Note: the PDK is modified. The flow below ran on IHP SG13G2 with a modified .lib file, in which the cells' delays, pin capacitances and power were randomly rescaled. The results are therefore not those of the original IHP SG13G2. The other PDK files (.lef, .gds, wire RC) are unchanged.

## src/rtl/ace_multicut_pkg.sv

```systemverilog
// ----------------------------------------------------------------------------
// ace_multicut_pkg : channel indices and default ACE payload/link structs
// Revision: 1.0
// ----------------------------------------------------------------------------
`default_nettype none

package ace_multicut_pkg;

  localparam int unsigned NumChan = 8;
  localparam int unsigned ChanAw  = 0;
  localparam int unsigned ChanW   = 1;
  localparam int unsigned ChanB   = 2;
  localparam int unsigned ChanAr  = 3;
  localparam int unsigned ChanR   = 4;
  localparam int unsigned ChanAc  = 5;
  localparam int unsigned ChanCr  = 6;
  localparam int unsigned ChanCd  = 7;

  typedef struct packed { logic [3:0] id; logic [31:0] addr; logic [7:0] len; } ace_mc_aw_t;
  typedef struct packed { logic [31:0] data; logic [3:0] strb; logic last; } ace_mc_w_t;
  typedef struct packed { logic [3:0] id; logic [1:0] resp; } ace_mc_b_t;
  typedef struct packed { logic [3:0] id; logic [31:0] addr; logic [7:0] len; } ace_mc_ar_t;
  typedef struct packed { logic [3:0] id; logic [31:0] data; logic [3:0] resp; logic last; } ace_mc_r_t;
  typedef struct packed { logic [31:0] addr; logic [3:0] snoop; logic [2:0] prot; } ace_mc_ac_t;
  typedef struct packed { logic [4:0] resp; } ace_mc_cr_t;
  typedef struct packed { logic [31:0] data; logic last; } ace_mc_cd_t;

  typedef struct packed {
    logic       aw_valid;
    ace_mc_aw_t aw;
    logic       w_valid;
    ace_mc_w_t  w;
    logic       b_ready;
    logic       ar_valid;
    ace_mc_ar_t ar;
    logic       r_ready;
    logic       wack;
    logic       rack;
  } ace_mc_req_t;

  typedef struct packed {
    logic       aw_ready;
    logic       w_ready;
    logic       b_valid;
    ace_mc_b_t  b;
    logic       ar_ready;
    logic       r_valid;
    ace_mc_r_t  r;
  } ace_mc_resp_t;

  typedef struct packed {
    logic       ac_valid;
    ace_mc_ac_t ac;
    logic       cr_ready;
    logic       cd_ready;
  } ace_mc_snp_req_t;

  typedef struct packed {
    logic       ac_ready;
    logic       cr_valid;
    ace_mc_cr_t cr;
    logic       cd_valid;
    ace_mc_cd_t cd;
  } ace_mc_snp_resp_t;

endpackage

`default_nettype wire

```

## src/rtl/ace_multicut_spill.sv

```systemverilog
// ----------------------------------------------------------------------------
// ace_spill_stage : two-entry handshake-cutting register stage (A out, B overflow)
// Revision: 1.0
// ----------------------------------------------------------------------------
`default_nettype none

module ace_spill_stage #(
  parameter type T = logic
) (
  input  logic clk_i,
  input  logic rst_i,
  input  logic valid_i,
  output logic ready_o,
  input  T     data_i,
  output logic valid_o,
  input  logic ready_i,
  output T     data_o,
  output logic busy_o
);

  logic a_full_q, a_full_d, b_full_q, b_full_d;
  T     a_q, a_d, b_q, b_d;
  logic push, pop;

  // Ready is held low throughout reset so nothing is accepted into a clearing stage.
  assign ready_o = !b_full_q && !rst_i;
  assign valid_o = a_full_q;
  assign data_o  = a_q;
  assign busy_o  = a_full_q | b_full_q;

  always_comb begin
    a_full_d = a_full_q;
    b_full_d = b_full_q;
    a_d      = a_q;
    b_d      = b_q;
    push     = valid_i && ready_o;
    pop      = a_full_q && ready_i;
    if (b_full_q) begin
      if (pop) begin
        a_d      = b_q;
        b_full_d = 1'b0;
      end
    end else if (push) begin
      if (a_full_q && !pop) begin
        b_d      = data_i;
        b_full_d = 1'b1;
      end else begin
        a_d      = data_i;
        a_full_d = 1'b1;
      end
    end else if (pop) begin
      a_full_d = 1'b0;
    end
  end

  always_ff @(posedge clk_i or posedge rst_i) begin
    if (rst_i) begin
      a_full_q <= 1'b0;
      b_full_q <= 1'b0;
      a_q      <= '0;
      b_q      <= '0;
    end else begin
      a_full_q <= a_full_d;
      b_full_q <= b_full_d;
      a_q      <= a_d;
      b_q      <= b_d;
    end
  end

endmodule

`default_nettype wire

```

## src/rtl/ace_multicut.sv

```systemverilog
// ----------------------------------------------------------------------------
// ace_multicut : per-channel multi-stage register cut for ACE + snoop links
// Revision: 1.0
// ----------------------------------------------------------------------------
`default_nettype none

module ace_multicut
  import ace_multicut_pkg::*;
#(
  parameter int unsigned NumCuts  = 1,
  parameter logic [7:0]  ChanMask = 8'hFF,
  parameter int unsigned AckCuts  = 1,
  parameter type aw_chan_t    = ace_mc_aw_t,
  parameter type w_chan_t     = ace_mc_w_t,
  parameter type b_chan_t     = ace_mc_b_t,
  parameter type ar_chan_t    = ace_mc_ar_t,
  parameter type r_chan_t     = ace_mc_r_t,
  parameter type ac_chan_t    = ace_mc_ac_t,
  parameter type cr_chan_t    = ace_mc_cr_t,
  parameter type cd_chan_t    = ace_mc_cd_t,
  parameter type ace_req_t    = ace_mc_req_t,
  parameter type ace_resp_t   = ace_mc_resp_t,
  parameter type snoop_req_t  = ace_mc_snp_req_t,
  parameter type snoop_resp_t = ace_mc_snp_resp_t
) (
  input  logic        clk_i,
  input  logic        rst_i,
  input  ace_req_t    slv_req_i,
  output ace_resp_t   slv_resp_o,
  output ace_req_t    mst_req_o,
  input  ace_resp_t   mst_resp_i,
  output snoop_req_t  slv_snp_req_o,
  input  snoop_resp_t slv_snp_resp_i,
  input  snoop_req_t  mst_snp_req_i,
  output snoop_resp_t mst_snp_resp_o,
  output logic        idle_o
);

  logic [NumChan-1:0] chan_busy;
  logic               ack_busy;

  if (ChanMask[ChanAw] && (NumCuts > 0)) begin : g_aw_cut
    logic [NumCuts:0]   vld;
    logic [NumCuts:0]   rdy;
    logic [NumCuts-1:0] st;
    aw_chan_t           dat [0:NumCuts];
    assign vld[0] = slv_req_i.aw_valid;
    assign dat[0] = slv_req_i.aw;
    assign slv_resp_o.aw_ready = rdy[0];
    for (genvar s = 0; s < NumCuts; s++) begin : g_stage
      ace_spill_stage #(.T(aw_chan_t)) u_stage (
        .clk_i   (clk_i),
        .rst_i   (rst_i),
        .valid_i (vld[s]),
        .ready_o (rdy[s]),
        .data_i  (dat[s]),
        .valid_o (vld[s+1]),
        .ready_i (rdy[s+1]),
        .data_o  (dat[s+1]),
        .busy_o  (st[s])
      );
    end
    assign mst_req_o.aw_valid = vld[NumCuts];
    assign mst_req_o.aw       = dat[NumCuts];
    assign rdy[NumCuts]       = mst_resp_i.aw_ready;
    assign chan_busy[ChanAw]  = |st;
  end else begin : g_aw_wire
    assign mst_req_o.aw_valid  = slv_req_i.aw_valid;
    assign mst_req_o.aw        = slv_req_i.aw;
    assign slv_resp_o.aw_ready = mst_resp_i.aw_ready;
    assign chan_busy[ChanAw]   = 1'b0;
  end

  if (ChanMask[ChanW] && (NumCuts > 0)) begin : g_w_cut
    logic [NumCuts:0]   vld;
    logic [NumCuts:0]   rdy;
    logic [NumCuts-1:0] st;
    w_chan_t            dat [0:NumCuts];
    assign vld[0] = slv_req_i.w_valid;
    assign dat[0] = slv_req_i.w;
    assign slv_resp_o.w_ready = rdy[0];
    for (genvar s = 0; s < NumCuts; s++) begin : g_stage
      ace_spill_stage #(.T(w_chan_t)) u_stage (
        .clk_i   (clk_i),
        .rst_i   (rst_i),
        .valid_i (vld[s]),
        .ready_o (rdy[s]),
        .data_i  (dat[s]),
        .valid_o (vld[s+1]),
        .ready_i (rdy[s+1]),
        .data_o  (dat[s+1]),
        .busy_o  (st[s])
      );
    end
    assign mst_req_o.w_valid = vld[NumCuts];
    assign mst_req_o.w       = dat[NumCuts];
    assign rdy[NumCuts]      = mst_resp_i.w_ready;
    assign chan_busy[ChanW]  = |st;
  end else begin : g_w_wire
    assign mst_req_o.w_valid  = slv_req_i.w_valid;
    assign mst_req_o.w        = slv_req_i.w;
    assign slv_resp_o.w_ready = mst_resp_i.w_ready;
    assign chan_busy[ChanW]   = 1'b0;
  end

  if (ChanMask[ChanB] && (NumCuts > 0)) begin : g_b_cut
    logic [NumCuts:0]   vld;
    logic [NumCuts:0]   rdy;
    logic [NumCuts-1:0] st;
    b_chan_t            dat [0:NumCuts];
    assign vld[0] = mst_resp_i.b_valid;
    assign dat[0] = mst_resp_i.b;
    assign mst_req_o.b_ready = rdy[0];
    for (genvar s = 0; s < NumCuts; s++) begin : g_stage
      ace_spill_stage #(.T(b_chan_t)) u_stage (
        .clk_i   (clk_i),
        .rst_i   (rst_i),
        .valid_i (vld[s]),
        .ready_o (rdy[s]),
        .data_i  (dat[s]),
        .valid_o (vld[s+1]),
        .ready_i (rdy[s+1]),
        .data_o  (dat[s+1]),
        .busy_o  (st[s])
      );
    end
    assign slv_resp_o.b_valid = vld[NumCuts];
    assign slv_resp_o.b       = dat[NumCuts];
    assign rdy[NumCuts]       = slv_req_i.b_ready;
    assign chan_busy[ChanB]   = |st;
  end else begin : g_b_wire
    assign slv_resp_o.b_valid = mst_resp_i.b_valid;
    assign slv_resp_o.b       = mst_resp_i.b;
    assign mst_req_o.b_ready  = slv_req_i.b_ready;
    assign chan_busy[ChanB]   = 1'b0;
  end

  if (ChanMask[ChanAr] && (NumCuts > 0)) begin : g_ar_cut
    logic [NumCuts:0]   vld;
    logic [NumCuts:0]   rdy;
    logic [NumCuts-1:0] st;
    ar_chan_t           dat [0:NumCuts];
    assign vld[0] = slv_req_i.ar_valid;
    assign dat[0] = slv_req_i.ar;
    assign slv_resp_o.ar_ready = rdy[0];
    for (genvar s = 0; s < NumCuts; s++) begin : g_stage
      ace_spill_stage #(.T(ar_chan_t)) u_stage (
        .clk_i   (clk_i),
        .rst_i   (rst_i),
        .valid_i (vld[s]),
        .ready_o (rdy[s]),
        .data_i  (dat[s]),
        .valid_o (vld[s+1]),
        .ready_i (rdy[s+1]),
        .data_o  (dat[s+1]),
        .busy_o  (st[s])
      );
    end
    assign mst_req_o.ar_valid = vld[NumCuts];
    assign mst_req_o.ar       = dat[NumCuts];
    assign rdy[NumCuts]       = mst_resp_i.ar_ready;
    assign chan_busy[ChanAr]  = |st;
  end else begin : g_ar_wire
    assign mst_req_o.ar_valid  = slv_req_i.ar_valid;
    assign mst_req_o.ar        = slv_req_i.ar;
    assign slv_resp_o.ar_ready = mst_resp_i.ar_ready;
    assign chan_busy[ChanAr]   = 1'b0;
  end

  if (ChanMask[ChanR] && (NumCuts > 0)) begin : g_r_cut
    logic [NumCuts:0]   vld;
    logic [NumCuts:0]   rdy;
    logic [NumCuts-1:0] st;
    r_chan_t            dat [0:NumCuts];
    assign vld[0] = mst_resp_i.r_valid;
    assign dat[0] = mst_resp_i.r;
    assign mst_req_o.r_ready = rdy[0];
    for (genvar s = 0; s < NumCuts; s++) begin : g_stage
      ace_spill_stage #(.T(r_chan_t)) u_stage (
        .clk_i   (clk_i),
        .rst_i   (rst_i),
        .valid_i (vld[s]),
        .ready_o (rdy[s]),
        .data_i  (dat[s]),
        .valid_o (vld[s+1]),
        .ready_i (rdy[s+1]),
        .data_o  (dat[s+1]),
        .busy_o  (st[s])
      );
    end
    assign slv_resp_o.r_valid = vld[NumCuts];
    assign slv_resp_o.r       = dat[NumCuts];
    assign rdy[NumCuts]       = slv_req_i.r_ready;
    assign chan_busy[ChanR]   = |st;
  end else begin : g_r_wire
    assign slv_resp_o.r_valid = mst_resp_i.r_valid;
    assign slv_resp_o.r       = mst_resp_i.r;
    assign mst_req_o.r_ready  = slv_req_i.r_ready;
    assign chan_busy[ChanR]   = 1'b0;
  end

  if (ChanMask[ChanAc] && (NumCuts > 0)) begin : g_ac_cut
    logic [NumCuts:0]   vld;
    logic [NumCuts:0]   rdy;
    logic [NumCuts-1:0] st;
    ac_chan_t           dat [0:NumCuts];
    assign vld[0] = mst_snp_req_i.ac_valid;
    assign dat[0] = mst_snp_req_i.ac;
    assign mst_snp_resp_o.ac_ready = rdy[0];
    for (genvar s = 0; s < NumCuts; s++) begin : g_stage
      ace_spill_stage #(.T(ac_chan_t)) u_stage (
        .clk_i   (clk_i),
        .rst_i   (rst_i),
        .valid_i (vld[s]),
        .ready_o (rdy[s]),
        .data_i  (dat[s]),
        .valid_o (vld[s+1]),
        .ready_i (rdy[s+1]),
        .data_o  (dat[s+1]),
        .busy_o  (st[s])
      );
    end
    assign slv_snp_req_o.ac_valid = vld[NumCuts];
    assign slv_snp_req_o.ac       = dat[NumCuts];
    assign rdy[NumCuts]           = slv_snp_resp_i.ac_ready;
    assign chan_busy[ChanAc]      = |st;
  end else begin : g_ac_wire
    assign slv_snp_req_o.ac_valid  = mst_snp_req_i.ac_valid;
    assign slv_snp_req_o.ac        = mst_snp_req_i.ac;
    assign mst_snp_resp_o.ac_ready = slv_snp_resp_i.ac_ready;
    assign chan_busy[ChanAc]       = 1'b0;
  end

  if (ChanMask[ChanCr] && (NumCuts > 0)) begin : g_cr_cut
    logic [NumCuts:0]   vld;
    logic [NumCuts:0]   rdy;
    logic [NumCuts-1:0] st;
    cr_chan_t           dat [0:NumCuts];
    assign vld[0] = slv_snp_resp_i.cr_valid;
    assign dat[0] = slv_snp_resp_i.cr;
    assign slv_snp_req_o.cr_ready = rdy[0];
    for (genvar s = 0; s < NumCuts; s++) begin : g_stage
      ace_spill_stage #(.T(cr_chan_t)) u_stage (
        .clk_i   (clk_i),
        .rst_i   (rst_i),
        .valid_i (vld[s]),
        .ready_o (rdy[s]),
        .data_i  (dat[s]),
        .valid_o (vld[s+1]),
        .ready_i (rdy[s+1]),
        .data_o  (dat[s+1]),
        .busy_o  (st[s])
      );
    end
    assign mst_snp_resp_o.cr_valid = vld[NumCuts];
    assign mst_snp_resp_o.cr       = dat[NumCuts];
    assign rdy[NumCuts]            = mst_snp_req_i.cr_ready;
    assign chan_busy[ChanCr]       = |st;
  end else begin : g_cr_wire
    assign mst_snp_resp_o.cr_valid = slv_snp_resp_i.cr_valid;
    assign mst_snp_resp_o.cr       = slv_snp_resp_i.cr;
    assign slv_snp_req_o.cr_ready  = mst_snp_req_i.cr_ready;
    assign chan_busy[ChanCr]       = 1'b0;
  end

  if (ChanMask[ChanCd] && (NumCuts > 0)) begin : g_cd_cut
    logic [NumCuts:0]   vld;
    logic [NumCuts:0]   rdy;
    logic [NumCuts-1:0] st;
    cd_chan_t           dat [0:NumCuts];
    assign vld[0] = slv_snp_resp_i.cd_valid;
    assign dat[0] = slv_snp_resp_i.cd;
    assign slv_snp_req_o.cd_ready = rdy[0];
    for (genvar s = 0; s < NumCuts; s++) begin : g_stage
      ace_spill_stage #(.T(cd_chan_t)) u_stage (
        .clk_i   (clk_i),
        .rst_i   (rst_i),
        .valid_i (vld[s]),
        .ready_o (rdy[s]),
        .data_i  (dat[s]),
        .valid_o (vld[s+1]),
        .ready_i (rdy[s+1]),
        .data_o  (dat[s+1]),
        .busy_o  (st[s])
      );
    end
    assign mst_snp_resp_o.cd_valid = vld[NumCuts];
    assign mst_snp_resp_o.cd       = dat[NumCuts];
    assign rdy[NumCuts]            = mst_snp_req_i.cd_ready;
    assign chan_busy[ChanCd]       = |st;
  end else begin : g_cd_wire
    assign mst_snp_resp_o.cd_valid = slv_snp_resp_i.cd_valid;
    assign mst_snp_resp_o.cd       = slv_snp_resp_i.cd;
    assign slv_snp_req_o.cd_ready  = mst_snp_req_i.cd_ready;
    assign chan_busy[ChanCd]       = 1'b0;
  end

  // wack/rack are single-cycle pulses, so a plain shift register keeps them exact.
  if (AckCuts > 0) begin : g_ack_cut
    logic [AckCuts-1:0] wack_q, wack_d, rack_q, rack_d;

    always_comb begin
      wack_d = AckCuts'({wack_q, slv_req_i.wack});
      rack_d = AckCuts'({rack_q, slv_req_i.rack});
    end

    always_ff @(posedge clk_i or posedge rst_i) begin
      if (rst_i) begin
        wack_q <= '0;
        rack_q <= '0;
      end else begin
        wack_q <= wack_d;
        rack_q <= rack_d;
      end
    end

    assign mst_req_o.wack = wack_q[AckCuts-1];
    assign mst_req_o.rack = rack_q[AckCuts-1];
    assign ack_busy       = (|wack_q) | (|rack_q);
  end else begin : g_ack_wire
    assign mst_req_o.wack = slv_req_i.wack;
    assign mst_req_o.rack = slv_req_i.rack;
    assign ack_busy       = 1'b0;
  end

  assign idle_o = !(|chan_busy) && !ack_busy;

endmodule

`default_nettype wire

```

## config.mk

```make
export PLATFORM = ihp-sg13g2
export DESIGN_NAME = ace_multicut
export DESIGN_NICKNAME = d
export VERILOG_FILES = /design/src/rtl/ace_multicut_pkg.sv /design/src/rtl/ace_multicut_spill.sv /design/src/rtl/ace_multicut.sv
export SDC_FILE = /design/constraint.sdc
export NUM_CORES = 1
export LEC_CHECK = 0
export BUFFER_PORTS_ARGS = -buffer_cell sg13g2_buf_2
export CORE_UTILIZATION = 50
export CTS_CLUSTER_DIAMETER = 60
export DETAILED_ROUTE_END_ITERATION = 8
export LIB_FILES = /design/modified/sg13g2_stdcell_typ_1p20V_25C.lib
export PLACE_DENSITY = 0.76
export SETUP_SLACK_MARGIN = 0.4
export SYNTH_ARGS = -nofsm -noshare
export SYNTH_HDL_FRONTEND = slang
export SYNTH_SLANG_ARGS = --single-unit
```

## constraint.sdc

```tcl
create_clock -name clk_i -period 4.4 [get_ports clk_i]
set_input_delay 0.88 -clock clk_i [delete_from_list [all_inputs] [get_ports clk_i]]
set_output_delay 0.88 -clock clk_i [all_outputs]
set_load 0.01 [all_outputs]
```

## ihp-sg13g2_excerpts/config.mk

```make
# Some lines of ihp-sg13g2/config.mk
# A value set with ?= is a default, which the design's own settings replace.
export DONT_USE_CELLS += \
sg13g2_lgcp_1 \
sg13g2_sighold \
sg13g2_slgcp_1 \
sg13g2_dfrbp_2
export IO_PLACER_V ?= Metal2
export IO_PLACER_H ?= Metal3
export CORE_MARGIN ?= 17.5
export PLACE_DENSITY ?= 0.65
export MIN_ROUTING_LAYER    ?= Metal2
export MAX_ROUTING_LAYER    ?= Metal5
```

## ihp-sg13g2_excerpts/tech.lef

```lef
# Some lines of ihp-sg13g2/lef/sg13g2_tech.lef
LAYER Metal1
  TYPE ROUTING ;
  DIRECTION HORIZONTAL ;
  PITCH 0.42 ;
  WIDTH 0.16 ;
END Metal1
LAYER Metal2
  TYPE ROUTING ;
  DIRECTION VERTICAL ;
  PITCH 0.48 ;
  WIDTH 0.20 ;
END Metal2
LAYER Metal3
  TYPE ROUTING ;
  DIRECTION HORIZONTAL ;
  PITCH 0.42 ;
  WIDTH 0.20 ;
END Metal3
LAYER Metal4
  TYPE ROUTING ;
  DIRECTION VERTICAL ;
  PITCH 0.48 ;
  WIDTH 0.20 ;
END Metal4
LAYER Metal5
  TYPE ROUTING ;
  DIRECTION HORIZONTAL ;
  PITCH 0.42 ;
  WIDTH 0.20 ;
END Metal5
# Some lines of ihp-sg13g2/lef/sg13g2_stdcell.lef
SITE CoreSite
  CLASS CORE ;
  SIZE 0.48 BY 3.78 ;
END CoreSite
```

## ihp-sg13g2_excerpts/setRC.tcl

```tcl
# Some lines of ihp-sg13g2/setRC.tcl
# kohm/um and pF/um, for estimates until the routed wires are extracted.
set_layer_rc -layer Metal2 -resistance 2.53519E-03 -capacitance 1.69121E-04
set_layer_rc -layer Metal3 -resistance 1.54329E-03 -capacitance 1.82832E-04
set_layer_rc -layer Metal4 -resistance 6.31424E-04 -capacitance 1.66454E-04
set_layer_rc -layer Metal5 -resistance 6.84051E-04 -capacitance 8.57431E-05
set_wire_rc -signal -resistance 2.07259E-03 -capacitance 1.73072E-04
set_wire_rc -clock -resistance 2.48603E-03 -capacitance 1.44812E-04
```

## ihp-sg13g2_excerpts/modified/cells.lib

```liberty
/* modified .lib (not the original values) */
/* An excerpt, not the whole library; the values are the modified ones that the flow read. Cells:
   for some kinds of gate, the type with the most instances after synthesis of run 1. Some cells of
   the worst setup path after layout of run 1 are included. Some of that path's arcs have their
   delay table, with only the index points near the path's slews and loads. The other tables are
   samples, cut to their first index points. Other cells, attributes and tables are omitted. */
/* /design/modified/sg13g2_stdcell_typ_1p20V_25C.lib (modified) */
library (sg13g2_stdcell_typ_1p20V_25C) {
  delay_model : table_lookup;
  capacitive_load_unit (1,pf);
  leakage_power_unit : "1pW";
  time_unit : "1ns";
  voltage_unit : "1V";
  nom_voltage : 1.2;
  power_lut_template (POWER_7x7ds1) {
    variable_1 : input_transition_time;
    variable_2 : total_output_net_capacitance;
  }
  lu_table_template (TIMING_DELAY_7x7ds1) {
    variable_1 : input_net_transition;
    variable_2 : total_output_net_capacitance;
  }
  power_lut_template (passive_POWER_7x1ds1) {
    variable_1 : input_transition_time;
  }
  cell (sg13g2_a21oi_1) {
    area : 9.072;
    cell_leakage_power : 56.0937;
    pin (Y) {
      direction : "output";
      function : "!((A1*A2)+B1)";
      timing () {
        related_pin : "A1";
        timing_sense : negative_unate;
        timing_type : combinational;
        cell_rise (TIMING_DELAY_7x7ds1) {
          index_1 ("0.0186, 0.0966");
          index_2 ("0.001, 0.0234");
          values ( \
            "0.041281, 0.157259", \
            "0.0639301, 0.185823" \
          );
        }
      }
    }
    pin (A1) {
      direction : "input";
      capacitance : 0.00283308;
      rise_capacitance : 0.00280676;
      fall_capacitance : 0.0028594;
    }
    pin (A2) {
      direction : "input";
      capacitance : 0.00286652;
      rise_capacitance : 0.00291007;
      fall_capacitance : 0.00282297;
    }
    pin (B1) {
      direction : "input";
      capacitance : 0.00270559;
      rise_capacitance : 0.00277187;
      fall_capacitance : 0.00263932;
    }
  }
  cell (sg13g2_and4_1) {
    area : 14.5152;
    cell_leakage_power : 82.0309;
    pin (X) {
      direction : "output";
      function : "(A*B*C*D)";
      timing () {
        related_pin : "A";
        timing_sense : positive_unate;
        timing_type : combinational;
        cell_rise (TIMING_DELAY_7x7ds1) {
          index_1 ("0.0186, 0.0966, 0.174");
          index_2 ("0.001, 0.0234, 0.039");
          values ( \
            "0.143367, 0.247779, 0.305195", \
            "0.181264, 0.28654, 0.343854", \
            "0.212216, 0.318648, 0.376343" \
          );
        }
      }
    }
    pin (A) {
      direction : "input";
      capacitance : 0.00279633;
      rise_capacitance : 0.00278055;
      fall_capacitance : 0.00281211;
    }
    pin (B) {
      direction : "input";
      capacitance : 0.00294503;
      rise_capacitance : 0.00298571;
      fall_capacitance : 0.00290435;
    }
    pin (C) {
      direction : "input";
      capacitance : 0.0029396;
      rise_capacitance : 0.00299126;
      fall_capacitance : 0.00288794;
    }
    pin (D) {
      direction : "input";
      capacitance : 0.002949;
      rise_capacitance : 0.0030118;
      fall_capacitance : 0.00288619;
    }
  }
  cell (sg13g2_buf_1) {
    area : 7.2576;
    pin (X) {
      direction : "output";
      function : "A";
      timing () {
        related_pin : "A";
        timing_sense : positive_unate;
        timing_type : combinational;
        cell_rise (TIMING_DELAY_7x7ds1) {
          index_1 ("0.0966, 0.174");
          index_2 ("0.0648, 0.108, 0.18");
          values ( \
            "0.330862, 0.48128, 0.73147", \
            "0.357849, 0.508065, 0.758634" \
          );
        }
      }
    }
    pin (A) {
      direction : "input";
      capacitance : 0.00242183;
      rise_capacitance : 0.00245322;
      fall_capacitance : 0.00239043;
    }
  }
  cell (sg13g2_buf_2) {
    area : 9.072;
    pin (X) {
      direction : "output";
      function : "A";
      timing () {
        related_pin : "A";
        timing_sense : positive_unate;
        timing_type : combinational;
        cell_rise (TIMING_DELAY_7x7ds1) {
          index_1 ("0.0186, 0.0966");
          index_2 ("0.001, 0.0468");
          values ( \
            "0.0700854, 0.157753", \
            "0.116886, 0.205904" \
          );
        }
        cell_fall (TIMING_DELAY_7x7ds1) {
          index_1 ("0.0966, 0.174");
          index_2 ("0.001, 0.0468");
          values ( \
            "0.121661, 0.200186", \
            "0.151477, 0.232384" \
          );
        }
      }
    }
    pin (A) {
      direction : "input";
      capacitance : 0.00280261;
      rise_capacitance : 0.00284941;
      fall_capacitance : 0.00275581;
    }
  }
  cell (sg13g2_buf_8) {
    area : 23.5872;
    cell_leakage_power : 512.591;
    pin (X) {
      direction : "output";
      function : "A";
      internal_power () {
        related_pin : "A";
        rise_power (POWER_7x7ds1) {
          index_1 ("0.0186, 0.0966");
          index_2 ("0.001, 0.1872");
          values ( \
            "0.04318, 0.0481185", \
            "0.0423294, 0.0457466" \
          );
        }
      }
    }
    pin (A) {
      direction : "input";
      capacitance : 0.00916538;
      rise_capacitance : 0.00931847;
      fall_capacitance : 0.00901231;
    }
  }
  cell (sg13g2_dfrbpq_1) {
    area : 48.9888;
    cell_leakage_power : 347.151;
    pin (Q) {
      direction : "output";
      function : "IQ";
      timing () {
        related_pin : "CLK";
        timing_sense : non_unate;
        timing_type : rising_edge;
        cell_rise (TIMING_DELAY_7x7ds1) {
          index_1 ("0.0186, 0.0966, 0.174");
          index_2 ("0.001, 0.0234");
          values ( \
            "0.131302, 0.186107", \
            "0.162862, 0.21815", \
            "0.184424, 0.23961" \
          );
        }
      }
    }
    pin (CLK) {
      direction : "input";
      capacitance : 0.00301895;
      rise_capacitance : 0.00323659;
      fall_capacitance : 0.00276504;
      internal_power () {
        rise_power (passive_POWER_7x1ds1) {
          index_1 ("0.0186, 0.0966");
          values ( \
            "0.0122619, 0.0118332" \
          );
        }
      }
    }
    pin (D) {
      direction : "input";
      capacitance : 0.00154739;
      rise_capacitance : 0.00153639;
      fall_capacitance : 0.00155839;
    }
    pin (RESET_B) {
      direction : "input";
      capacitance : 0.00554446;
      rise_capacitance : 0.00555528;
      fall_capacitance : 0.00553543;
    }
    ff (IQ,IQN) {
      clear : "RESET_B'";
      clocked_on : "CLK";
      next_state : "D";
    }
  }
  cell (sg13g2_inv_1) {
    area : 5.4432;
    cell_leakage_power : 57.9629;
    pin (Y) {
      direction : "output";
      function : "!(A)";
      timing () {
        related_pin : "A";
        timing_sense : negative_unate;
        timing_type : combinational;
        cell_rise (TIMING_DELAY_7x7ds1) {
          index_1 ("0.0186, 0.0966");
          index_2 ("0.001, 0.0234, 0.039");
          values ( \
            "0.0197421, 0.081501, 0.123012", \
            "0.0382401, 0.122284, 0.165448" \
          );
        }
      }
    }
    pin (A) {
      direction : "input";
      capacitance : 0.0031542;
      rise_capacitance : 0.00321112;
      fall_capacitance : 0.00309728;
    }
  }
  cell (sg13g2_mux2_1) {
    area : 18.144;
    cell_leakage_power : 145.34;
    pin (X) {
      direction : "output";
      function : "(!S*A0)+(S*A1)";
      timing () {
        related_pin : "A0";
        timing_sense : positive_unate;
        timing_type : combinational;
        cell_rise (TIMING_DELAY_7x7ds1) {
          index_1 ("0.0186, 0.0966");
          index_2 ("0.001, 0.0234, 0.039");
          values ( \
            "0.104979, 0.198819, 0.257803", \
            "0.152169, 0.246451, 0.305563" \
          );
        }
      }
      internal_power () {
        related_pin : "S";
        rise_power (POWER_7x7ds1) {
          index_1 ("0.0186, 0.0966, 0.174");
          index_2 ("0.001, 0.0234");
          values ( \
            "0.0127982, 0.0133349", \
            "0.0126695, 0.0131789", \
            "0.0126255, 0.0130351" \
          );
        }
      }
    }
    pin (A0) {
      direction : "input";
      capacitance : 0.00219663;
      rise_capacitance : 0.00223018;
      fall_capacitance : 0.00216308;
    }
    pin (A1) {
      direction : "input";
      capacitance : 0.00227884;
      rise_capacitance : 0.00231225;
      fall_capacitance : 0.00224543;
    }
    pin (S) {
      direction : "input";
      capacitance : 0.00398974;
      rise_capacitance : 0.00402631;
      fall_capacitance : 0.00395318;
    }
  }
  cell (sg13g2_nand2_1) {
    area : 7.2576;
    cell_leakage_power : 42.2477;
    pin (Y) {
      direction : "output";
      function : "!(A*B)";
      timing () {
        related_pin : "A";
        timing_sense : negative_unate;
        timing_type : combinational;
        cell_rise (TIMING_DELAY_7x7ds1) {
          index_1 ("0.0186, 0.0966, 0.174");
          index_2 ("0.001, 0.0234");
          values ( \
            "0.0313508, 0.119867", \
            "0.0603137, 0.178728", \
            "0.0747674, 0.225365" \
          );
        }
      }
    }
    pin (A) {
      direction : "input";
      capacitance : 0.0026262;
      rise_capacitance : 0.00266415;
      fall_capacitance : 0.00258824;
    }
    pin (B) {
      direction : "input";
      capacitance : 0.00271009;
      rise_capacitance : 0.00281739;
      fall_capacitance : 0.00260278;
    }
  }
  cell (sg13g2_nor2_1) {
    area : 7.2576;
    pin (Y) {
      direction : "output";
      function : "!(A+B)";
      timing () {
        related_pin : "B";
        timing_sense : negative_unate;
        timing_type : combinational;
        cell_fall (TIMING_DELAY_7x7ds1) {
          index_1 ("0.3294, 0.6408");
          index_2 ("0.001, 0.0234");
          values ( \
            "0.0571614, 0.170614", \
            "0.0724787, 0.233052" \
          );
        }
      }
    }
    pin (A) {
      direction : "input";
      capacitance : 0.00261498;
      rise_capacitance : 0.00259047;
      fall_capacitance : 0.00263949;
    }
    pin (B) {
      direction : "input";
      capacitance : 0.00251039;
      rise_capacitance : 0.00257378;
      fall_capacitance : 0.00244699;
    }
  }
  cell (sg13g2_nor2b_1) {
    area : 9.072;
    cell_leakage_power : 65.129;
    pin (Y) {
      direction : "output";
      function : "!(A+!B_N)";
    }
    pin (A) {
      direction : "input";
      capacitance : 0.00251419;
      rise_capacitance : 0.00257775;
      fall_capacitance : 0.00245064;
    }
    pin (B_N) {
      direction : "input";
      capacitance : 0.0019487;
      rise_capacitance : 0.00197467;
      fall_capacitance : 0.00192274;
    }
  }
  cell (sg13g2_o21ai_1) {
    area : 9.072;
    cell_leakage_power : 78.5168;
    pin (Y) {
      direction : "output";
      function : "!((A1+A2)*B1)";
      timing () {
        related_pin : "A1";
        timing_sense : negative_unate;
        timing_type : combinational;
        cell_rise (TIMING_DELAY_7x7ds1) {
          index_1 ("0.0186, 0.0966, 0.174");
          index_2 ("0.001, 0.0234");
          values ( \
            "0.0581521, 0.194555", \
            "0.082953, 0.222748", \
            "0.0990791, 0.246876" \
          );
        }
      }
    }
    pin (A1) {
      direction : "input";
      capacitance : 0.00286582;
      rise_capacitance : 0.00294455;
      fall_capacitance : 0.00278708;
    }
    pin (A2) {
      direction : "input";
      capacitance : 0.00283951;
      rise_capacitance : 0.00299841;
      fall_capacitance : 0.00268061;
    }
    pin (B1) {
      direction : "input";
      capacitance : 0.00272819;
      rise_capacitance : 0.00280468;
      fall_capacitance : 0.00265169;
    }
  }
  cell (sg13g2_or4_1) {
    area : 14.5152;
    cell_leakage_power : 103.01;
    pin (X) {
      direction : "output";
      function : "(A+B+C+D)";
      timing () {
        related_pin : "A";
        timing_sense : positive_unate;
        timing_type : combinational;
        cell_rise (TIMING_DELAY_7x7ds1) {
          index_1 ("0.0186, 0.0966, 0.174");
          index_2 ("0.001, 0.0234, 0.039");
          values ( \
            "0.090517, 0.183836, 0.243044", \
            "0.148244, 0.241358, 0.300586", \
            "0.188135, 0.282903, 0.341916" \
          );
        }
      }
    }
    pin (A) {
      direction : "input";
      capacitance : 0.00300191;
      rise_capacitance : 0.00301718;
      fall_capacitance : 0.00298663;
    }
    pin (B) {
      direction : "input";
      capacitance : 0.00289669;
      rise_capacitance : 0.00293741;
      fall_capacitance : 0.00285599;
    }
    pin (C) {
      direction : "input";
      capacitance : 0.00285869;
      rise_capacitance : 0.00291783;
      fall_capacitance : 0.00279957;
    }
    pin (D) {
      direction : "input";
      capacitance : 0.00276346;
      rise_capacitance : 0.00288442;
      fall_capacitance : 0.00264249;
    }
  }
}
```

Results with the modified .lib:
# [Cells and area after synthesis of run 1, for the excerpt's cell types]
[synth_cell_usage] cell="mux2_1" n=747 area_um2=13553.6
[synth_cell_usage] cell="dfrbpq_1" n=516 area_um2=25278.2
[synth_cell_usage] cell="buf_8" n=32 area_um2=754.8
[synth_cell_usage] cell="buf_2" n=24 area_um2=217.7
[synth_cell_usage] cell="buf_1" n=24 area_um2=174.2
[synth_cell_usage] cell="nand2_1" n=22 area_um2=159.7
[synth_cell_usage] cell="nor2b_1" n=9 area_um2=81.6
[synth_cell_usage] cell="inv_1" n=9 area_um2=49.0
[synth_cell_usage] cell="a21oi_1" n=8 area_um2=72.6
[synth_cell_usage] cell="nor2_1" n=5 area_um2=36.3
[synth_cell_usage] cell="o21ai_1" n=4 area_um2=36.3
[synth_cell_usage] cell="and4_1" n=1 area_um2=14.5
[synth_cell_usage] cell="or4_1" n=1 area_um2=14.5
[synth_cell_usage] cell="other types (11)" n=88 area_um2=1765.1
[synth_cell_usage] cell="total" n=1490 area_um2=42208.1

# [Worst setup path after layout of run 1, arc by arc]
# Loads are pin plus wire capacitance. Wire resistance can move a delay away from a plain table lookup.
[layout_launch] path_type="in2out" port_arrival_ns=0.8800
[layout_arcs] cell="buf_2" pins="A->X" edge_in_out="rise->rise" input_wire_delay_ns=0.0000 in_slew_ns=0.0001 load_cap_pF=0.0400 arc_delay_ns=0.1326
[layout_arcs] cell="buf_1" pins="A->X" edge_in_out="rise->rise" input_wire_delay_ns=0.0014 in_slew_ns=0.1124 load_cap_pF=0.0849 arc_delay_ns=0.4049
[layout_arcs] cell="nor2_1" pins="B->Y" edge_in_out="rise->fall" input_wire_delay_ns=0.0017 in_slew_ns=0.4353 load_cap_pF=0.0126 arc_delay_ns=0.1295
[layout_arcs] cell="buf_2" pins="A->X" edge_in_out="fall->fall" input_wire_delay_ns=0.0001 in_slew_ns=0.1000 load_cap_pF=0.0237 arc_delay_ns=0.1615
[layout_path_end] arrival_ns=1.7125 t_required_ns=3.5200 setup_slack_ns=1.8075

Results with the modified .lib:
==> metrics.md, run 1 <==
| Metric | Value |
|---|---|
| Transition time of the tightest slew-check pin | 0.644 ns |
| Post-CTS setup buffer count | 0 |
| Synthesized Nets | 1759 |
| Post_cts resized | 0 |
| Initial DRC Count | 572 |
| Fin Setup TNS | 0 ns |
| Hold buffers post-CTS | 0 |
| Max-capacitance violation count | 0 |
| Layout Skew | 0.00772 ns |
| Flip-flop and latch count after synthesis | 516 |
| Peak clock frequency supported by timing | 0.386 GHz |
| Overall power after layout | 22.0 mW |
| CP endpoint kind | primary output |
| Post-synthesis instance area | 42200 um2 |
| Unrepaired setup endpoints after global routing | false |
| Weighted congestion reported at the end of routability-driven placement | 0.620 |
| Count of final setup violators | 0 |
| Port buffer count | 536 |
| Longest Clk Path Bufs | 3 |
| Final antenna diode count | 0 |
| Filler Cells Inserted | 3791 |
| Overall overflow remaining after global route | 0 |
| Cell area after placement | 46000 um2 |
| Final Instance Count excl. Fillers | 2208 |
| Total Nets Final | 2454 |
| Footprint of the multi-input gates | 14400 um2 |
| Die height | 326 um |
| Startpoint type of the worst setup path | input pin |
| Via density per instance | 6.21 |
| Number of distinct library cells after synthesis | 24 |
| Core occupancy in the finished layout | 0.607 |
| Number of antenna violations at the first check in global routing | 0 |
| Clock sink count | 516 |
| Clock-pin slew of the registers on the worst-case setup and hold paths | 0.03 ns |
| First-pass iteration count of the detailed router | 4 |
| Final number of hold-violating endpoints | 0 |
| Number of placed cells counting well taps | 2098 |
| Share of synthesized area occupied by flip-flops and latches | 0.599 |
| Run status | complete, but fails checks |
| Max-fanout violation count | 1 |
| Total via count in the routed design | 13.7k |
| Number of H-tree levels | 4 |
| Sequential cell area | 25300 um2 |
| Cells along the critical path | buf_2, buf_1, nor2_1, buf_2 |
| # IOs | 537 |
| Placeable core area | 83300 um2 |
| Part of the cycle the worst path needs | 0.589 |
| Die Footprint | 106000 um2 |
| Number of standard cells after synthesis | 1490 |
| Reported leakage power | 1530 nW |
| Starting Density | 0.507 |
| Shortest period the worst path allows | 2.59 ns |
| Number of buffers inserted during clock tree synthesis | 85 |
| WL final | 84200 um |
| Max VDD drop | 0.00319 V |
| Proportion of layout cells with a drive suffix above 1 | 0.297 |
| Placed wire-length estimate after detailed placement | 67500 um |
| Critical Path AT | 1.71 ns |
| Routed WL per cell | 38.1 um |
| Total number of placement rows | 76 |
| Failing checks | fanout limit |
| Syn Area/Cell | 28.3 um2 |
| TritonCTS clock tree | done |
| Most prevalent standard cell on the critical path | buf_2 |
| CP max FO | 8 |
| Root buffer cell | buf_16 |
| Number of warnings issued by yosys | 1 |
| Critical path class | input pin to primary output |
| Number of global-route vias before repair | 15.6k |
| Count of final max-slew check failures | 0 |
| WP data required | 3.52 ns |
| First-pass GRT wire length | 124000 um |
| Power per unit of standard cell area | 435 nW/um2 |
| Maximum cell stage delay along the critical path | 0.40 ns |
| Pin count of the biggest net entering global routing | 17 |
| Max transition margin | 0.743 |
| Global routing usage summed across all routing layers | 0.101 |
| Source-to-sink clock delay at the later pin of the worst-skew pair | 0.43 ns |
| Post-DRT Antenna Nets | 0 |
| Die Span X | 326 um |
| Synth-to-layout area growth | 19.9% |
| Master of the slowest instance on the critical path | buf_1 |
| Cell area after layout | 50600 um2 |
| Remaining design rule violation count | 0 |
| Tapcells | 0 |
| Class of the tightest hold or removal check | flip-flop to flip-flop |
-- layout make-up --
class	count	share of cell area
Clock buffer	99	0.0883
Clock inverter	11	0.00147
Inverter	10	0.00118
Multi-Input combinational cell	841	0.285
Sequential cell	516	0.500
Timing Repair Buffer	731	0.124
-- through the flow --
stage	hold WS [ns]	worst slack, ns
after floorplan	0.293	0.426
after global placement	0.303	1.43
after detailed placement	0.305	1.34
after CTS	0.317	1.72
after global routing	0.323	1.64
final	0.311	1.81
-- Yosys cell counts, drive strengths merged --
cell type | number | area [um2]
or4 | 1 | 14.5
and4 | 1 | 14.5
nor2b | 14 | 145
inv | 10 | 59.9
nand2 | 22 | 160
nor3 | 7 | 63.5
dfrbpq | 516 | 25300
nand2b | 8 | 78.0
nor2 | 10 | 90.7
mux2 | 747 | 13600
o21ai | 4 | 36.3
buf | 123 | 2450
a22oi | 7 | 75.9
a21oi | 8 | 72.6
nand3 | 8 | 72.6
nor4 | 4 | 43.5
-- critical path, delay by kind of cell --
| family | cells | cell delay [ns] |
|---|---|---|
| buffers and inverters | 3 | 0.69 |
| and+or+nand+nor | 1 | 0.13 |
-- report_power, final --
group / internal, mW / total (mW) / switching [mW]
combinational: 3.62 / 5.24 / 1.61
sequential: 10.5 / 11.4 / 0.847
clock: 3.81 / 5.36 / 1.56
-- flip-flops by register name (all words and copies together) (netlist names), 33 cells and up --
| signal | cells |
|---|---|
| g_ac_cut.g_stage.u_stage.b_q | 39 |
| g_ac_cut.g_stage.u_stage.data_o | 39 |
| g_w_cut.g_stage.u_stage.data_o | 37 |
| g_aw_cut.g_stage.u_stage.data_o | 44 |
| g_ar_cut.g_stage.u_stage.data_o | 44 |
| g_r_cut.g_stage.u_stage.data_o | 41 |
| g_ar_cut.g_stage.u_stage.b_q | 44 |
| g_w_cut.g_stage.u_stage.b_q | 37 |
| g_cd_cut.g_stage.u_stage.data_o | 33 |
| g_cd_cut.g_stage.u_stage.b_q | 33 |
| g_r_cut.g_stage.u_stage.b_q | 41 |
| g_aw_cut.g_stage.u_stage.b_q | 44 |
-- cell usage in the layout (no fill, tap or decap) --
cell / count
nor2_2: 5
nor3_1: 7
o21ai_1: 4
nand2b_2: 1
buf_16: 98
and4_1: 1
inv_4: 2
nor2_1: 5
nor2b_1: 9
a21oi_1: 8
or4_1: 1
nor4_1: 4
nand3_1: 8
a22oi_1: 7
buf_2: 538
inv_2: 5
dfrbpq_1: 516
nor2b_2: 5
buf_1: 192
inv_1: 14
nand2_1: 22
nand2b_1: 7
buf_8: 1
mux2_1: 747
buf_4: 1
-- logic make-up (layout without fill, tap and decap cells) --
group / count (synthesis) / count (layout) / share of synthesized area
buffers and inverters: 133 / 851 / 0.0595
AND/OR/NAND/NOR: 75 / 75 / 0.0162
AO/OA/AOI/OAI: 19 / 19 / 0.00438
flip-flops: 516 / 516 / 0.599
multiplexers: 747 / 747 / 0.321
-- routing by layer --
metal / wire length [um] / up-vias / global-route usage
Metal1: - / 7153 / -
Metal2: 43600 / 6473 / 0.236
Metal3: 40100 / 91 / 0.173
Metal4: 561 / 2 / 0
Metal5: 6 / - / 0
-- path summary, 6_finish.rpt --
| path | from | to | slack, ns | cells after the start |
|---|---|---|---|---|
| min reg2reg | g_ar_cut.g_stage[0].u_stage.b_q[32] | g_ar_cut.g_stage[0].u_stage.b_q[32] | 0.31 | 1 |
| max in group asynchronous | rst_i | g_r_cut.g_stage[0].u_stage.b_q[3] | 2.01 | 8 |
| min in group asynchronous | rst_i | g_b_cut.g_stage[0].u_stage.data_o[1] | 0.74 | 2 |
| min | g_ar_cut.g_stage[0].u_stage.b_q[32] | g_ar_cut.g_stage[0].u_stage.b_q[32] | 0.31 | 1 |
| max reg2reg | g_ac_cut.g_stage[0].u_stage.b_full_q | g_ac_cut.g_stage[0].u_stage.data_o[20] | 2.38 | 7 |
| max | rst_i | mst_req_o[48] | 1.81 | 4 |
Note: power is estimated with default switching activity, not from simulation.
==> run 2: changes to the inputs <==
Clock period 4.4 ns to 2.4 ns, I/O delays scaled along.
Results with the modified .lib:
==> metrics.md, run 2 (same netlist as run 1, synthesis figures left out) <==
| Metric | Value |
|---|---|
| Initial DRC Count | 496 (-13%) |
| Tapcells | 0 (unchanged) |
| Reported leakage power | 1520 nW (-0.68%) |
| Post-DRT Antenna Nets | 0 (unchanged) |
| Total via count in the routed design | 14.0k (+2.2%) |
| Cell area after placement | 46400 um2 (+0.70%) |
| Number of buffers inserted during clock tree synthesis | 85 (unchanged) |
| Relative contribution of combinational cells to total power | 0.239 (about the same) |
| Critical path class | flip-flop to flip-flop |
| Fin worst setup slack | 0.596 ns (-1.21 ns) |
| Number of H-tree levels | 4 (unchanged) |
| Max-capacitance violation count | 0 (unchanged) |
| Post_cts resized | 0 (unchanged) |
| Endpoint of the lowest-slack register-to-register path | g_r_cut.g_stage[0].u_stage.data_o[15] |
| Source-to-sink clock delay at the later pin of the worst-skew pair | 0.43 ns (about the same) |
| Power share of the sequential group | 0.515 (-0.003) |
| Portion of total power attributed to the clock network | 0.246 (+0.002) |
| Remaining design rule violation count | 0 (unchanged) |
| Commonest cells after routing, fill and taps aside | mux2_1 (747), buf_2 (557), dfrbpq_1 (516), buf_1 (183), buf_16 (99) |
| Root buffer cell | buf_16 |
| Synth-to-layout area growth | 20.8% |
| Proportion of layout cells with a drive suffix above 1 | 0.309 (+0.0117) |
| Maximum cell stage delay along the critical path | 0.28 ns (-0.12 ns) |
| CP endpoint kind | flip-flop |
| Reg2Reg Depth | 8 (+1) |
| Fin Setup TNS | 0 ns (unchanged) |
| TritonCTS clock tree | done |
| Commonest non-fill, non-tap cell in the layout | mux2_1 |
| Critical Path AT | 2.12 ns (+0.41 ns) |
| Die Footprint | 106000 um2 (unchanged) |
| Number of antenna violations at the first check in global routing | 0 (unchanged) |
| Total number of placement rows | 76 (unchanged) |
| Run status | complete, but fails checks |
| Number of stages on the worst hold path | 1 (unchanged) |
| Max transition margin | 0.758 (+0.0154) |
| Place WS | 0.229 ns (-1.11 ns) |
| Master of the slowest instance on the critical path | buf_1 |
| Class of the tightest hold or removal check | input pin to flip-flop |
| Placed wire-length estimate after detailed placement | 67800 um (+0.49%) |
| Layout Skew | 0.00956 ns (+0.00184 ns) |
| Part of the cycle the worst path needs | 0.752 |
| Overall power after layout | 40.5 mW (+84%) |
| Max-fanout violation count | 1 (unchanged) |
| CP max FO | 8 (unchanged) |
| Worst hold path endpoint | g_ack_cut.rack_q |
| Global routing usage summed across all routing layers | 0.102 (+0.00163) |
| First-pass iteration count of the detailed router | 5 (+1) |
| Peak clock frequency supported by timing | 0.554 GHz |
| Shortest period the worst path allows | 1.80 ns |
| Number of global-route vias before repair | 15.6k (+0.50%) |
| NetSw | 7.35 mW (+83%) |
| Pin count of the biggest net entering global routing | 17 (unchanged) |
| Worst-case register-to-register setup slack | 0.60 ns (-1.78 ns) |
| Total Nets Final | 2474 (+0.81%) |
| Count of final setup violators | 0 (unchanged) |
| Failing checks | fanout limit |
| Unrepaired setup endpoints after global routing | false |
| Launching point of the worst reg2reg path | g_r_cut.g_stage[0].u_stage.b_full_q |
| # IOs | 537 (unchanged) |
| Cells along the critical path | buf_1, buf_1, nand2_1, o21ai_1, o21ai_1, buf_8, buf_2, mux2_1 |
| First-pass GRT wire length | 125000 um (+1.3%) |
| Starting Density | 0.507 (unchanged) |
| Clock-pin slew of the registers on the worst-case setup and hold paths | 0.03 ns (about the same) |
| Clock sink count | 516 (unchanged) |
| WP data required | 2.72 ns (-0.80 ns) |
| Transition time of the tightest slew-check pin | 0.606 ns (-0.0387 ns) |
| Post-CTS setup buffer count | 0 (unchanged) |
| Weighted congestion reported at the end of routability-driven placement | 0.610 (-1.7%) |
| Power per unit of standard cell area | 794 nW/um2 (+83%) |
| Cell area after layout | 51000 um2 (+0.75%) |
| Max VDD drop | 0.0120 V (+280%) |
| Final number of hold-violating endpoints | 0 (unchanged) |
| Longest Clk Path Bufs | 3 (unchanged) |
| WL final | 85000 um (+0.95%) |
| Placeable core area | 83300 um2 (unchanged) |
| Final antenna diode count | 0 (unchanged) |
| Count of final max-slew check failures | 0 (unchanged) |
| Hold buffers post-CTS | 0 (unchanged) |
| Via density per instance | 6.30 (+1.4%) |
| Launch instance of the worst min-delay path | slv_req_i[0] |
| Die height | 326 um (unchanged) |
| Die Span X | 326 um (unchanged) |
| Port buffer count | 536 (unchanged) |
| Overall overflow remaining after global route | 0 (unchanged) |
| Routed WL per cell | 38.2 um (+0.17%) |
| Internal Power | 33.1 mW (+84%) |
| Net switching fraction of the power | 0.182 (-0.00109) |
| Startpoint type of the worst setup path | flip-flop |
==> run 2: cell count changes in the layout (fill, tap and decap cells not counted) <==
| cell | previous run | this run |
|---|---|---|
| nor4_1 | 4 | 2 |
| inv_16 | 0 | 1 |
| inv_4 | 2 | 1 |
| nor4_2 | 0 | 2 |
| buf_8 | 1 | 7 |
| buf_1 | 192 | 183 |
| buf_16 | 98 | 99 |
| inv_2 | 5 | 3 |
| inv_1 | 14 | 11 |
| buf_2 | 538 | 557 |
| buf_4 | 1 | 6 |
==> run 2: routing by layer <==
layer   vias to the layer above  GRT usage  wire, um
Metal1                     7185          -         -
Metal2                     6696      0.247     44700
Metal3                      142      0.170     39300
Metal5                        -          0         0
Metal4                        0  0.0000801      1000
==> run 2: layout make-up <==
cell class              instances  area [um2]
multi-input cells             841       14400
clock inverters                 6        43.5
repair buffers                751        6590
inverters                      10        83.5
clock buffers                 101        4540
flip-flops and latches        516       25300
fillers                      3785       32300
==> run 2: power groups by stage <==
stage | Clock [mW] | Combinational (mW) | Sequential (mW)
3_3_place_gp | 0 | 9.55 | 20.9
5_1_grt | 10.3 | 10.3 | 21.2
3_5_place_dp | 0 | 9.74 | 21.0
4_1_cts | 10.0 | 9.77 | 20.9
2_1_floorplan | 0 | 6.97 | 20.7
6_report | 9.94 | 9.69 | 20.8
==> run 2: worst max-delay path by stage <==
| stage | startpoint | endpoint | slack, ns | cells after the start |
|---|---|---|---|---|
| finish | g_r_cut.g_stage[0].u_stage.b_full_q | g_r_cut.g_stage[0].u_stage.data_o[15] | 0.60 | 8 |
| global route | g_r_cut.g_stage[0].u_stage.b_full_q | g_r_cut.g_stage[0].u_stage.data_o[15] | 0.44 | 8 |
| CTS | g_aw_cut.g_stage[0].u_stage.b_full_q | idle_o | 0.42 | 4 |
| detailed placement | rst_i | g_ac_cut.g_stage[0].u_stage.b_q[22] | 0.23 | 7 |
| global placement | rst_i | g_ac_cut.g_stage[0].u_stage.b_q[19] | 0.25 | 7 |
| floorplan | rst_i | g_ac_cut.g_stage[0].u_stage.data_o[10] | 0.40 | 8 |
==> run 2: critical path, delay by kind of cell (launching register included) <==
kind | cells | cell delay (ns)
buf+inv | 4 | 0.87
compound gates | 2 | 0.28
mux | 1 | 0.22
flops | 1 | 0.19
simple gates | 1 | 0.13
==> run 2: through the flow <==
step	std cells	hold WS (ns)	utilization
after global placement	2118	0.295	0.557
after global routing	2225	0.0725	0.612
after CTS	2225	0.0809	0.612
final	2225	0.149	0.612
after floorplan	1490	0.293	-
after detailed placement	2118	0.305	0.557
==> run 3: changes to the inputs <==
Clock period 2.4 ns to 1.7 ns, I/O delays scaled along.
Results with the modified .lib:
==> metrics.md, run 3 (same netlist as run 1, synthesis figures left out) <==
| Metric | Value |
|---|---|
| Number of buffers inserted during clock tree synthesis | 85 (unchanged) |
| CP delay by family, top | simple AND/OR/NAND/NOR gates |
| Weighted congestion reported at the end of routability-driven placement | 0.610 (about the same) |
| Unrepaired setup endpoints after global routing | true |
| Reported leakage power | 1500 nW (-1.4%) |
| Post-DRT Antenna Nets | 0 (unchanged) |
| Source-to-sink clock delay at the later pin of the worst-skew pair | 0.43 ns (about the same) |
| Max-fanout violation count | 1 (unchanged) |
| Placeable core area | 83300 um2 (unchanged) |
| Cells along the critical path | nor4_2, nand3_1, nor4_2, buf_2 |
| Die Footprint | 106000 um2 (unchanged) |
| CP max FO | 2 (-6) |
| Startpoint type of the worst setup path | flip-flop |
| Proportion of layout cells with a drive suffix above 1 | 0.353 (+0.0439) |
| Total Nets Final | 2541 (+2.7%) |
| Via density per instance | 6.19 (-1.8%) |
| Clock sink count | 516 (unchanged) |
| Final antenna diode count | 0 (unchanged) |
| Number of buffers and inverters on the critical path | 1 (-3) |
| Critical Path AT | 1.22 ns (-0.90 ns) |
| Critical path class | flip-flop to primary output |
| First-pass iteration count of the detailed router | 4 (-1) |
| Number of H-tree levels | 4 (unchanged) |
| Root buffer cell | buf_16 |
| Maximum cell stage delay along the critical path | 0.18 ns (-0.10 ns) |
| Peak clock frequency supported by timing | 0.641 GHz |
| Starting Density | 0.507 (unchanged) |
| Part of the cycle the worst path needs | 0.917 |
| Fin Setup TNS | 0 ns (unchanged) |
| CP endpoint kind | primary output |
| Most prevalent standard cell on the critical path | nor4_2 |
| Max VDD drop | 0.0125 V (+3.8%) |
| Die Span X | 326 um (unchanged) |
| Tapcells | 0 (unchanged) |
| Failing checks | fanout limit |
| WL final | 85500 um (+0.60%) |
| Final number of hold-violating endpoints | 0 (unchanged) |
| Shortest period the worst path allows | 1.56 ns |
| Number of global-route vias before repair | 15.8k (+1.1%) |
| Placed wire-length estimate after detailed placement | 67900 um (about the same) |
| Max transition margin | 0.863 (+0.105) |
| Die height | 326 um (unchanged) |
| Transition time of the tightest slew-check pin | 0.342 ns (-0.263 ns) |
| Total via count in the routed design | 14.2k (+1.2%) |
| Number of antenna violations at the first check in global routing | 0 (unchanged) |
| Cell area after placement | 46900 um2 (+1.3%) |
| Initial DRC Count | 653 (+32%) |
| TritonCTS clock tree | done |
| Filler Cells Inserted | 3669 (-3.1%) |
| Count of final max-slew check failures | 0 (unchanged) |
| Port buffer count | 536 (unchanged) |
| Run status | complete, but fails checks |
| Max-capacitance violation count | 0 (unchanged) |
| Total number of placement rows | 76 (unchanged) |
| # IOs | 537 (unchanged) |
| Master of the slowest instance on the critical path | nor4_2 |
| Pin count of the biggest net entering global routing | 17 (unchanged) |
| Commonest cells after routing, fill and taps aside | mux2_1 (747), buf_2 (602), dfrbpq_1 (506), buf_1 (151), buf_16 (101) |
| Global routing usage summed across all routing layers | 0.103 (+0.000107) |
| Remaining design rule violation count | 0 (unchanged) |
| Synth-to-layout area growth | 24.2% |
| Power per unit of standard cell area | 1110 nW/um2 (+39%) |
| Class of the tightest hold or removal check | input pin to flip-flop |
| Clock-pin slew of the registers on the worst-case setup and hold paths | 0.03 ns (about the same) |
| Cell area after layout | 52400 um2 (+2.8%) |
| Longest Clk Path Bufs | 3 (unchanged) |
| WP data required | 1.36 ns (-1.36 ns) |
| Commonest non-fill, non-tap cell in the layout | mux2_1 |
| Routed WL per cell | 37.3 um (-2.3%) |
| First-pass GRT wire length | 126000 um (+0.73%) |
| Layout Skew | 0.0110 ns (+0.00145 ns) |
| Overall overflow remaining after global route | 0 (unchanged) |
| Count of final setup violators | 0 (unchanged) |
## run 3: layout make-up
class	instances	area, um2	share of cell area
sequential	516	25300	0.483
multi-input combinational	841	14500	0.277
clock buffer	101	4540	0.0866
inverter	10	83.5	0.00159
clock inverter	5	38.1	0.000727
timing repair buffer	818	7920	0.151
## run 3: path summary, 6_finish.rpt
path	startpoint	to	slack, ns	depth (start not counted)
min reg2reg	g_ar_cut.g_stage[0].u_stage.b_q[20]	g_ar_cut.g_stage[0].u_stage.b_q[20]	0.31	1
max reg2reg	g_ac_cut.g_stage[0].u_stage.valid_o	g_ac_cut.g_stage[0].u_stage.b_q[32]	0.36	8
max	g_r_cut.g_stage[0].u_stage.valid_o	idle_o	0.14	4
min in group asynchronous	rst_i	g_b_cut.g_stage[0].u_stage.data_o[4]	0.27	3
min	slv_req_i[2]	g_r_cut.g_stage[0].u_stage.b_full_q	0.1	2
max in group asynchronous	rst_i	g_w_cut.g_stage[0].u_stage.data_o[15]	0.46	7
## run 3: stage by stage
stage | utilization | total power [mW] | worst slack [ns] | instances | hold WS (ns)
after floorplan | - | 39.3 | -0.0984 | 1490 | 0.293
after global placement | 0.564 | 43.2 | 0.0204 | 2144 | 0.281
after detailed placement | 0.564 | 43.6 | -0.0169 | 2146 | 0.305
after CTS | 0.622 | 57.8 | 0.0577 | 2263 | 0.0304
after global routing | 0.629 | 59.9 | 0.000295 | 2291 | 0.0376
final | 0.629 | 58.0 | 0.141 | 2291 | 0.0962
## run 3: repair_timing
action                                  CTS  global route
endpoints found under the hold margin     2             0
pin swaps                                 7             9
setup buffers                             9            28
endpoints found under the setup margin  130           317
resized for setup                        35            75
hold buffers                              2             0
cloned                                    0             0
## run 3: power breakdown
part	total [mW]	switching (mW)	internal, mW
combinational	14.4	4.31	10.1
clock	14.0	4.04	9.98
sequential	29.6	2.25	27.3
## run 3: per-layer routing
metal   GRT usage  routed length [um]
Metal4   0.000280                1130
Metal5          0                   0
Metal2      0.245               44700
Metal3      0.171               39700
